<file path="src/rtl/bttn_pkg.sv">
// Shared definitions for the button-driven operand sequencer: operand widths
// and the state encoding that is also shown on the state LEDs.
package bttn_pkg;

  localparam int A_W   = 4;
  localparam int B_W   = 4;
  localparam int OP_W  = 3;
  localparam int SEL_W = 2;
  localparam int Y_W   = 12;
  localparam int ST_W  = 3;

  localparam logic [ST_W-1:0] ST_ENT_A   = 3'd0;
  localparam logic [ST_W-1:0] ST_ENT_B   = 3'd1;
  localparam logic [ST_W-1:0] ST_ENT_OP  = 3'd2;
  localparam logic [ST_W-1:0] ST_ENT_SEL = 3'd3;
  localparam logic [ST_W-1:0] ST_EXEC    = 3'd4;
  localparam logic [ST_W-1:0] ST_SHOW    = 3'd5;

  typedef enum logic [ST_W-1:0] {
    ENT_A   = ST_ENT_A,
    ENT_B   = ST_ENT_B,
    ENT_OP  = ST_ENT_OP,
    ENT_SEL = ST_ENT_SEL,
    EXEC    = ST_EXEC,
    SHOW    = ST_SHOW
  } state_e;

endpackage

</file>
<file path="src/rtl/btn_debounce.sv">
// Synchronizes one raw active-low button, debounces it and emits a single
// one-cycle press event per accepted released->pressed transition.
module btn_debounce #(
  parameter int DEBOUNCE_CYCLES = 250000
) (
  input  logic clk,
  input  logic rst_n,
  input  logic btn_n,
  output logic level,
  output logic press
);

  localparam int CNT_W = (DEBOUNCE_CYCLES > 1) ? $clog2(DEBOUNCE_CYCLES) : 1;
  localparam logic [CNT_W-1:0] CNT_MAX = CNT_W'(DEBOUNCE_CYCLES - 1);

  // Internal polarity is active-high: 1 means pressed.
  logic [1:0]       sync_q,  sync_d;
  logic [2:0]       fill_q,  fill_d;   // marks when sync/sample flops hold real samples
  logic             samp_q,  samp_d;
  logic [CNT_W-1:0] cnt_q,   cnt_d;
  logic             level_q, level_d;
  logic             armed_q, armed_d;  // set once a stable release has been seen
  logic             press_q, press_d;

  // Debounce: count consecutive equal samples, accept the level after
  // DEBOUNCE_CYCLES of them; only an armed button may produce a press.
  always_comb begin
    // NOTE: every output of this block gets a default first so no latch is inferred.
    sync_d  = {sync_q[0], ~btn_n};
    fill_d  = {fill_q[1:0], 1'b1};
    samp_d  = sync_q[1];
    cnt_d   = cnt_q;
    level_d = level_q;
    armed_d = armed_q;

    if (!fill_q[2] || (sync_q[1] != samp_q)) begin
      cnt_d = '0;
    end else if (cnt_q != CNT_MAX) begin
      cnt_d = cnt_q + 1'b1;
    end

    if (fill_q[2] && (cnt_q == CNT_MAX)) begin
      level_d = samp_q;
      if (!samp_q) begin
        armed_d = 1'b1;
      end
    end

    press_d = level_d & ~level_q & armed_q;
  end

  // State register for synchronizer, counter, stable level and press event.
  always_ff @(posedge clk or negedge rst_n) begin
    // NOTE: sequential state is written with non-blocking assignments only.
    if (!rst_n) begin
      sync_q  <= '0;
      fill_q  <= '0;
      samp_q  <= 1'b0;
      cnt_q   <= '0;
      level_q <= 1'b0;
      armed_q <= 1'b0;
      press_q <= 1'b0;
    end else begin
      sync_q  <= sync_d;
      fill_q  <= fill_d;
      samp_q  <= samp_d;
      cnt_q   <= cnt_d;
      level_q <= level_d;
      armed_q <= armed_d;
      press_q <= press_d;
    end
  end

  assign level = level_q;
  assign press = press_q;

endmodule

</file>
<file path="src/rtl/bttn_seq.sv">
// Button-driven operand entry sequencer: the user keys in A, B, opcode and
// select with the switches, the datapath result is captured and displayed.
module bttn_seq
  import bttn_pkg::*;
#(
  parameter int DEBOUNCE_CYCLES = 250000,
  parameter int SETTLE_CYCLES   = 2
) (
  input  logic             clk,
  input  logic             rst_n,
  input  logic             btn_next_n,
  input  logic             btn_back_n,
  input  logic [A_W-1:0]   sw,
  input  logic [Y_W-1:0]   y_in,
  output logic [A_W-1:0]   a_out,
  output logic [B_W-1:0]   b_out,
  output logic [OP_W-1:0]  op_out,
  output logic [SEL_W-1:0] sel_out,
  output logic [Y_W-1:0]   result,
  output logic             result_valid,
  output logic [ST_W-1:0]  state_led
);

  localparam int SC_W = (SETTLE_CYCLES > 0) ? $clog2(SETTLE_CYCLES + 1) : 1;
  localparam logic [SC_W-1:0] SETTLE_MAX = SC_W'(SETTLE_CYCLES);

  logic next_press, back_press;
  logic next_level, back_level;
  logic next_ev, back_ev;

  state_e           state_q, state_d;
  logic [A_W-1:0]   a_q,     a_d;
  logic [B_W-1:0]   b_q,     b_d;
  logic [OP_W-1:0]  op_q,    op_d;
  logic [SEL_W-1:0] sel_q,   sel_d;
  logic [Y_W-1:0]   res_q,   res_d;
  logic             vld_q,   vld_d;
  logic [SC_W-1:0]  cnt_q,   cnt_d;

  btn_debounce #(.DEBOUNCE_CYCLES(DEBOUNCE_CYCLES)) u_next (
    .clk   (clk),
    .rst_n (rst_n),
    .btn_n (btn_next_n),
    .level (next_level),
    .press (next_press)
  );

  btn_debounce #(.DEBOUNCE_CYCLES(DEBOUNCE_CYCLES)) u_back (
    .clk   (clk),
    .rst_n (rst_n),
    .btn_n (btn_back_n),
    .level (back_level),
    .press (back_press)
  );

  // Stable levels are not needed here; only the press events drive the FSM.
  logic unused_levels;
  assign unused_levels = next_level ^ back_level;

  // Simultaneous next and back cancel each other.
  assign next_ev = next_press & ~back_press;
  assign back_ev = back_press & ~next_press;

  // Next-state and register-update logic of the sequencer.
  always_comb begin
    state_d = state_q;
    a_d     = a_q;
    b_d     = b_q;
    op_d    = op_q;
    sel_d   = sel_q;
    res_d   = res_q;
    vld_d   = vld_q;
    cnt_d   = '0;

    case (state_q)
      ENT_A: begin
        if (next_ev) begin
          a_d     = sw;
          state_d = ENT_B;
        end
      end
      ENT_B: begin
        if (next_ev) begin
          b_d     = sw;
          state_d = ENT_OP;
        end else if (back_ev) begin
          state_d = ENT_A;
        end
      end
      ENT_OP: begin
        if (next_ev) begin
          op_d    = sw[OP_W-1:0];
          state_d = ENT_SEL;
        end else if (back_ev) begin
          state_d = ENT_B;
        end
      end
      ENT_SEL: begin
        if (next_ev) begin
          sel_d   = sw[SEL_W-1:0];
          state_d = EXEC;
        end else if (back_ev) begin
          state_d = ENT_OP;
        end
      end
      EXEC: begin
        // Let the datapath settle, then capture on the following edge.
        if (cnt_q == SETTLE_MAX) begin
          res_d   = y_in;
          vld_d   = 1'b1;
          state_d = SHOW;
        end else begin
          cnt_d = cnt_q + 1'b1;
        end
      end
      SHOW: begin
        if (next_ev) begin
          vld_d   = 1'b0;
          state_d = ENT_A;
        end else if (back_ev) begin
          vld_d   = 1'b0;
          state_d = ENT_SEL;
        end
      end
      default: begin
        vld_d   = 1'b0;
        state_d = ENT_A;
      end
    endcase
  end

  // Sequencer state and operand/result registers.
  always_ff @(posedge clk or negedge rst_n) begin
    if (!rst_n) begin
      state_q <= ENT_A;
      a_q     <= '0;
      b_q     <= '0;
      op_q    <= '0;
      sel_q   <= '0;
      res_q   <= '0;
      vld_q   <= 1'b0;
      cnt_q   <= '0;
    end else begin
      state_q <= state_d;
      a_q     <= a_d;
      b_q     <= b_d;
      op_q    <= op_d;
      sel_q   <= sel_d;
      res_q   <= res_d;
      vld_q   <= vld_d;
      cnt_q   <= cnt_d;
    end
  end

  assign a_out        = a_q;
  assign b_out        = b_q;
  assign op_out       = op_q;
  assign sel_out      = sel_q;
  assign result       = res_q;
  assign result_valid = vld_q;
  assign state_led    = state_q;

endmodule

</file>
<file path="config.mk">
export PLATFORM = ihp-sg13g2
export DESIGN_NAME = bttn_seq
export DESIGN_NICKNAME = d
export VERILOG_FILES = /design/src/rtl/bttn_pkg.sv /design/src/rtl/btn_debounce.sv /design/src/rtl/bttn_seq.sv
export SDC_FILE = /design/constraint.sdc
export NUM_CORES = 1
export LEC_CHECK = 0
export ABC_AREA = 0
export BUFFER_PORTS_ARGS = -buffer_cell sg13g2_buf_2
export CORE_ASPECT_RATIO = 1.5
export CORE_MARGIN = 20
export CORE_UTILIZATION = 25
export DETAILED_ROUTE_END_ITERATION = 8
export REMOVE_ABC_BUFFERS = 1
export SETUP_SLACK_MARGIN = 0.05
export SLEW_MARGIN = 40
export SYNTH_ARGS = -nofsm -noshare
export SYNTH_HDL_FRONTEND = slang
export SYNTH_SLANG_ARGS = --single-unit
</file>
<file path="constraint.sdc">
create_clock -name clk -period 3.6 [get_ports clk]
set_clock_uncertainty 0.15 [all_clocks]
set_input_delay 0.18 -clock clk [delete_from_list [all_inputs] [get_ports clk]]
set_output_delay 0.18 -clock clk [all_outputs]
set_load 0.01 [all_outputs]
</file>
<file path="ihp-sg13g2_excerpts/config.mk">
# Some lines of ihp-sg13g2/config.mk
# The design's config.mk overrides what is set with ?=.
export DONT_USE_CELLS += \
sg13g2_lgcp_1 \
sg13g2_sighold \
sg13g2_slgcp_1 \
sg13g2_dfrbp_2
export CORE_MARGIN ?= 17.5
export PLACE_DENSITY ?= 0.65
export MIN_ROUTING_LAYER    ?= Metal2
export MAX_ROUTING_LAYER    ?= Metal5
</file>
<file path="ihp-sg13g2_excerpts/tech.lef">
# Some lines of ihp-sg13g2/lef/sg13g2_tech.lef
LAYER Metal1
  TYPE ROUTING ;
  DIRECTION HORIZONTAL ;
  PITCH 0.42 ;
  WIDTH 0.16 ;
END Metal1
LAYER Metal2
  TYPE ROUTING ;
  DIRECTION VERTICAL ;
  PITCH 0.48 ;
  WIDTH 0.20 ;
END Metal2
LAYER Metal3
  TYPE ROUTING ;
  DIRECTION HORIZONTAL ;
  PITCH 0.42 ;
  WIDTH 0.20 ;
END Metal3
LAYER Metal4
  TYPE ROUTING ;
  DIRECTION VERTICAL ;
  PITCH 0.48 ;
  WIDTH 0.20 ;
END Metal4
LAYER Metal5
  TYPE ROUTING ;
  DIRECTION HORIZONTAL ;
  PITCH 0.42 ;
  WIDTH 0.20 ;
END Metal5
# Some lines of ihp-sg13g2/lef/sg13g2_stdcell.lef
SITE CoreSite
  CLASS CORE ;
  SIZE 0.48 BY 3.78 ;
END CoreSite
</file>
<file path="ihp-sg13g2_excerpts/setRC.tcl">
# Some lines of ihp-sg13g2/setRC.tcl
# Resistance in kohm and capacitance in pF, per um of wire. Final timing uses extracted values instead.
set_layer_rc -layer Metal2 -resistance 2.53519E-03 -capacitance 1.69121E-04
set_layer_rc -layer Metal3 -resistance 1.54329E-03 -capacitance 1.82832E-04
set_layer_rc -layer Metal4 -resistance 6.31424E-04 -capacitance 1.66454E-04
set_layer_rc -layer Metal5 -resistance 6.84051E-04 -capacitance 8.57431E-05
set_wire_rc -signal -resistance 2.07259E-03 -capacitance 1.73072E-04
set_wire_rc -clock -resistance 2.48603E-03 -capacitance 1.44812E-04
</file>
<file path="ihp-sg13g2_excerpts/cells.lib">
/* Parts of the Liberty data used for synthesis and timing (excerpt, values as in the source).
   Cells: for some kinds of gate, the type with the most total area after synthesis. Some cells of
   the worst setup path after layout are included. Some of that path's arcs have their delay table,
   with only the index points near the path's slews and loads. Of an arc's conditions, only those
   that set its delay on the path are kept. Further tables are examples, with their first few index
   points only. Everything else is left out. */
/* ihp-sg13g2/lib/sg13g2_stdcell_typ_1p20V_25C.lib */
library (sg13g2_stdcell_typ_1p20V_25C) {
  delay_model : table_lookup;
  capacitive_load_unit (1,pf);
  leakage_power_unit : "1pW";
  time_unit : "1ns";
  voltage_unit : "1V";
  input_threshold_pct_fall : 50;
  input_threshold_pct_rise : 50;
  nom_temperature : 25;
  nom_voltage : 1.2;
  output_threshold_pct_fall : 50;
  output_threshold_pct_rise : 50;
  slew_lower_threshold_pct_fall : 20;
  slew_lower_threshold_pct_rise : 20;
  slew_upper_threshold_pct_fall : 80;
  slew_upper_threshold_pct_rise : 80;
  operating_conditions (sg13g2_stdcell_typ_1p20V_25C) {
    process : 1;
    temperature : 25;
    voltage : 1.2;
  }
  lu_table_template (TIMING_DELAY_7x7ds1) {
    variable_1 : input_net_transition;
    variable_2 : total_output_net_capacitance;
  }
  power_lut_template (passive_POWER_7x1ds1) {
    variable_1 : input_transition_time;
  }
  cell (sg13g2_dfrbpq_1) {
    area : 48.9888;
    cell_leakage_power : 510.516;
    pin (Q) {
      direction : "output";
      function : "IQ";
      timing () {
        related_pin : "CLK";
        timing_sense : non_unate;
        timing_type : rising_edge;
        cell_rise (TIMING_DELAY_7x7ds1) {
          index_1 ("0.0186, 0.0966");
          index_2 ("0.0234, 0.039, 0.0648");
          values ( \
            "0.221556, 0.264872, 0.336742", \
            "0.259702, 0.303134, 0.374646" \
          );
        }
      }
    }
    pin (CLK) {
      direction : "input";
      capacitance : 0.00276968;
      internal_power () {
        rise_power (passive_POWER_7x1ds1) {
          index_1 ("0.0186, 0.0966, 0.174");
          values ( \
            "0.0110468, 0.0106605, 0.0106869" \
          );
        }
      }
    }
    pin (D) {
      direction : "input";
      capacitance : 0.00141962;
    }
    pin (RESET_B) {
      direction : "input";
      capacitance : 0.00508666;
    }
    ff (IQ,IQN) {
      clear : "RESET_B'";
      clocked_on : "CLK";
      next_state : "D";
    }
  }
  cell (sg13g2_mux2_1) {
    area : 18.144;
    cell_leakage_power : 246.339;
    pin (X) {
      direction : "output";
      function : "(!S*A0)+(S*A1)";
      timing () {
        related_pin : "S";
        timing_sense : negative_unate;
        timing_type : combinational;
        when : "(A0 * !A1)";
        cell_fall (TIMING_DELAY_7x7ds1) {
          index_1 ("0.0186, 0.0966");
          index_2 ("0.001, 0.0234, 0.039");
          values ( \
            "0.138607, 0.204684, 0.240811", \
            "0.171992, 0.237997, 0.274246" \
          );
        }
      }
    }
    pin (A0) {
      direction : "input";
      capacitance : 0.00278055;
    }
    pin (A1) {
      direction : "input";
      capacitance : 0.00288461;
    }
    pin (S) {
      direction : "input";
      capacitance : 0.00505031;
    }
  }
  cell (sg13g2_nand4_1) {
    area : 10.8864;
    pin (Y) {
      direction : "output";
      function : "!(A*B*C*D)";
      timing () {
        related_pin : "C";
        timing_sense : negative_unate;
        timing_type : combinational;
        cell_fall (TIMING_DELAY_7x7ds1) {
          index_1 ("0.0966, 0.174");
          index_2 ("0.0234, 0.039");
          values ( \
            "0.287102, 0.410026", \
            "0.31317, 0.436788" \
          );
        }
      }
    }
    pin (A) {
      direction : "input";
      capacitance : 0.00287103;
    }
    pin (B) {
      direction : "input";
      capacitance : 0.00301034;
    }
    pin (C) {
      direction : "input";
      capacitance : 0.00302907;
    }
    pin (D) {
      direction : "input";
      capacitance : 0.00299934;
    }
  }
  cell (sg13g2_nor2_1) {
    area : 7.2576;
    cell_leakage_power : 82.9235;
    pin (Y) {
      direction : "output";
      function : "!(A+B)";
    }
    pin (A) {
      direction : "input";
      capacitance : 0.00304068;
    }
    pin (B) {
      direction : "input";
      capacitance : 0.00291906;
    }
  }
  cell (sg13g2_nor2b_1) {
    area : 9.072;
    pin (Y) {
      direction : "output";
      function : "!(A+!B_N)";
      timing () {
        related_pin : "B_N";
        timing_sense : positive_unate;
        timing_type : combinational;
        cell_rise (TIMING_DELAY_7x7ds1) {
          index_1 ("0.0966, 0.174, 0.3294");
          index_2 ("0.001, 0.0234, 0.039");
          values ( \
            "0.105429, 0.236985, 0.327056", \
            "0.126989, 0.258726, 0.348764", \
            "0.15766, 0.290193, 0.380441" \
          );
        }
      }
    }
    pin (A) {
      direction : "input";
      capacitance : 0.00292348;
    }
    pin (B_N) {
      direction : "input";
      capacitance : 0.00226593;
    }
  }
  cell (sg13g2_nor4_2) {
    area : 21.7728;
    pin (Y) {
      direction : "output";
      function : "!(A+B+C+D)";
      timing () {
        related_pin : "B";
        timing_sense : negative_unate;
        timing_type : combinational;
        cell_rise (TIMING_DELAY_7x7ds1) {
          index_1 ("0.174, 0.3294, 0.6408");
          index_2 ("0.001, 0.0468");
          values ( \
            "0.148284, 0.429142", \
            "0.171035, 0.469407", \
            "0.198486, 0.541047" \
          );
        }
      }
    }
    pin (A) {
      direction : "input";
      capacitance : 0.00575888;
    }
    pin (B) {
      direction : "input";
      capacitance : 0.00571716;
    }
    pin (C) {
      direction : "input";
      capacitance : 0.00567206;
    }
    pin (D) {
      direction : "input";
      capacitance : 0.00553397;
    }
  }
  cell (sg13g2_xnor2_1) {
    area : 14.5152;
    cell_leakage_power : 194.767;
    pin (Y) {
      direction : "output";
      function : "!(A^B)";
    }
    pin (A) {
      direction : "input";
      capacitance : 0.00562179;
    }
    pin (B) {
      direction : "input";
      capacitance : 0.00508831;
    }
  }
}
</file>
# Cells and area after synthesis, for the excerpt's cell types
# synth_cells_by_type
cell	count	area_um2
dfrbpq_1	82	4017.1
mux2_1	30	544.3
xnor2_1	17	246.8
nor2_1	32	232.2
nand4_1	11	119.8
nor2b_1	5	45.4
nor4_2	1	21.8
types not in the excerpt (22)	151	1431.5
all cells	329	6658.8

# Worst setup path after layout, arc by arc
# With extracted wires. A load is pins plus wire; the timer also models wire resistance, so a delay can differ from the table's value at that load.
# layout_launch
path_kind	register to register
launch_clk_at_ns	0.2961
# layout_arcs
cell	pins	edge_in_out	wire_delay_in_ns	input_transition_ns	load_pF	arc_delay_ns	t_out_ns
dfrbpq_1	CLK -> Q	rise -> rise	0.0000	0.0270	0.0316	0.2481	0.5442
nand4_1	C -> Y	rise -> fall	0.0007	0.1338	0.0304	0.3545	0.8994
nor4_2	B -> Y	fall -> rise	0.0006	0.3540	0.0215	0.3084	1.2084
nor2b_1	B_N -> Y	rise -> rise	0.0001	0.2510	0.0061	0.1722	1.3808
mux2_1	S -> X	rise -> fall	0.0000	0.0825	0.0026	0.1706	1.5514
# layout_path_end
arrival_ns	1.5514
required_time_ns	3.6146
path_slack_ns	2.0632

==> impl_metrics.tcl <==
set metrics [dict create \
    status "finished, violations left" \
    violations "fanout limit" \
    setup_viol 0 \
    min_path_cells 0 \
    synth.area.top_cells "dfrbpq_1, mux2_1, xnor2_1, nor2_1, o21ai_1" \
    root_buffer "buf_8" \
    cts_buffers 17 \
    ioPinCount 49 \
    max_freq_mhz 651 \
    drv_fanout 1 \
    drc 0 \
    cp_num_buf_inv 0 \
    synth_area_sq_um 6660 \
    ff2ff_setup_slack_ns 2.06 \
    nWellTaps 0 \
    numPortBuffers 48 \
    synthDistinctLibCells 29 \
    hp-class "register to register" \
    antenna_cells 0 \
    grt_pass1_vias 2723 \
    vias 2642 \
    synth-seq-area-share_pct 60.3 \
    dr.pass1.iters 4 \
    nets 439 \
    hp-start "u_next.sync_q[0]$_DFF_PN0_" \
    hold_viol 0 \
    start_util_pct 25.5 \
    clock_latency_ns 0.30 \
    drv_cap 0 \
    cp_cell_sequence "nand4_1 > nor4_2 > nor2b_1 > mux2_1" \
    antenna_found_initial 0 \
    die_h_microns 240 \
    grt_max_degree 17 \
    area_growth_pct 23.5 \
    period_share_pct 42.7 \
    critical_path_cell_count 4 \
    worst-setup-path-type "register to register" \
    arrival_ns 1.55 \
    slew_violations 0 \
    yosys.area.top_type "dfrbpq_1" \
    timing.rr.start "u_back.cnt_q[4]$_DFFE_PN0P_" \
    finalWeightedCongestion 0.522 \
    cp_slowest_cell "nand4_1" \
    cts.path.max_buffers 2 \
    fillers 1675 \
    path_delay_family "simple AND/OR/NAND/NOR gates" \
    hold_end "u_next.sync_q[1]$_DFF_PN0_" \
    drive_gt1_share_pct 15.5 \
    cp-end-kind "register" \
    num_rows 52 \
    drt_iter0_drc 161 \
    syn_inst 329 \
    holdWs_ns 0.0443 \
    slew-limit-headroom_pct 85.4 \
    synth_top_area_share_pct 60.3 \
    wl_per_cell_microns 25.0 \
    power_uw 2270 \
    worstRegToRegCells 4 \
    synth_area_per_cell_sq_um 20.2 \
    worstSetupStartpointType "register" \
    postRouteAntennaNets 0 \
    cts_tree "done" \
    crit_path_start "u_back.cnt_q[4]$_DFFE_PN0P_" \
    grt_pass1_wl_mm 17.6 \
    power_density_nw_per_um2 277 \
    synth_seq_cells 82 \
    crit_required_ns 3.61 \
    cts_setup_buffers 0 \
    final_util_pct 31.5 \
    hpwl_mm 7.97 \
    die_area_sq_um 41600 \
    final.setup.worst_slack_ns 2.06 \
    grt_setup_unrepaired "no" \
    cpPeakStageDelay_ns 0.35 \
    leakagePower_uw 1.17 \
    drt-total-wl_mm 10.8 \
    path_clk_slew_ns 0.03 \
    pre_cts_ws_ns 2.06 \
    fp.dieW_microns 173 \
    ys_warn_count 1 \
    path_max_fanout 7 \
    period_needed_ns 1.54 \
    clock-sinks 82 \
    tns_ns 0 \
    worst_pin_slew_ns 0.367 \
    reg2reg_to "u_back.cnt_q[17]$_DFFE_PN0P_" \
    grt_usage_pct 3.69 \
    viasPerCell 6.13 \
    coreArea_sq_um 26100 \
    ir_drop_mv 2.53 \
    htree_levels 4 \
    gr-total-overflow 0 \
]
report_power, final:
part / switching [uW] / total (uW) / internal (uW)
sequential: 6.30 / 1250 / 1240
combinational: 27.4 / 54.0 / 26.5
clock: 298 / 975 / 676
total: 332 / 2270 / 1940
layout by cell type (no fill, tap or decap), types with 13 or more instances in the layout:
cell type	n
dfrbpq_1	82
buf_2	48
inv_1	32
nor2_1	32
mux2_1	30
dlygate4sd3_1	19
o21ai_1	17
xnor2_1	17
nand2_1	16
buf_16	16
buf_1	16
a21oi_1	15
nand3_1	13
worst max-delay path by stage:
| stage | endpoint | slack (ns) |
|---|---|---|
| 2_1_floorplan | u_back.cnt_q[17]$_DFFE_PN0P_ | 2.26 |
| 3_3_place_gp | u_back.cnt_q[17]$_DFFE_PN0P_ | 2.12 |
| 3_5_place_dp | u_back.cnt_q[17]$_DFFE_PN0P_ | 2.06 |
| 4_1_cts | u_back.cnt_q[17]$_DFFE_PN0P_ | 2.06 |
| 5_1_grt | u_back.cnt_q[17]$_DFFE_PN0P_ | 1.88 |
| 6_report | u_back.cnt_q[17]$_DFFE_PN0P_ | 2.06 |
registers in the layout (all words and copies together), names as in the netlist, 2 cells and up:
| register | cells |
|---|---|
| state_led | 3 |
| sel_out | 2 |
| u_next.cnt_q | 18 |
| op_out | 3 |
| result | 12 |
| a_out | 4 |
| b_out | 4 |
| u_back.sync_q | 2 |
| cnt_q | 2 |
| u_next.sync_q | 2 |
| u_back.cnt_q | 18 |
| u_back.fill_q | 3 |
cells by family (layout without fill, tap and decap cells):
group,after synthesis,in the layout,synth area share (%)
simple gates,123,123,17.2
flops,82,82,60.3
compound gates,38,38,5.45
mux,30,30,8.17
buf+inv,30,132,3.30
xor+xnor,25,25,5.45
other cells,1,1,0.109
synth_stat cells:
cell / n
mux2_1: 30
buf_8: 1
buf_4: 2
inv_1: 18
nor4_2: 1
and4_1: 6
nor4_1: 11
tiehi: 1
and4_2: 1
a22oi_1: 2
xnor2_1: 17
nor2b_1: 5
o21ai_1: 17
or3_1: 3
a21oi_1: 15
nor2_1: 32
dfrbpq_1: 82
and3_1: 2
buf_1: 7
buf_2: 2
nand3_1: 13
or4_1: 1
and2_1: 9
nor3_1: 5
nand4_1: 11
a21o_1: 4
xor2_1: 8
nand2_1: 16
nand2b_1: 7
timing repair:
item                                   CTS  global route
gates resized for setup                  0             0
endpoints found under the hold margin   28             0
hold buffers                            19             0
routing by layer:
metal	part of all wire, %	track usage, %	routed length, microns
Metal5	0	0	0
Metal4	2.0	0.0327	214
Metal3	40	5.39	4340
Metal2	58	9.89	6220
stage by stage:
| step | instances | area, sq um |
|---|---|---|
| finish | 431 | 8220 |
| global route | 431 | 8220 |
| CTS | 431 | 8220 |
| detailed placement | 381 | 7090 |
| global placement | 381 | 7090 |
| floorplan | 317 | 6540 |
area by class of cell:
class,count,area [sq um],share of cell area (%)
Clock buffer,17,749,9.11
Clock inverter,14,76.2,0.927
Inverter,18,98.0,1.19
Multi-Input combinational cell,216,2410,29.4
Sequential cell,82,4020,48.8
Tie cell,1,7.26,0.0882
Timing Repair Buffer,83,862,10.5
Power figures use the tool's default switching activity.
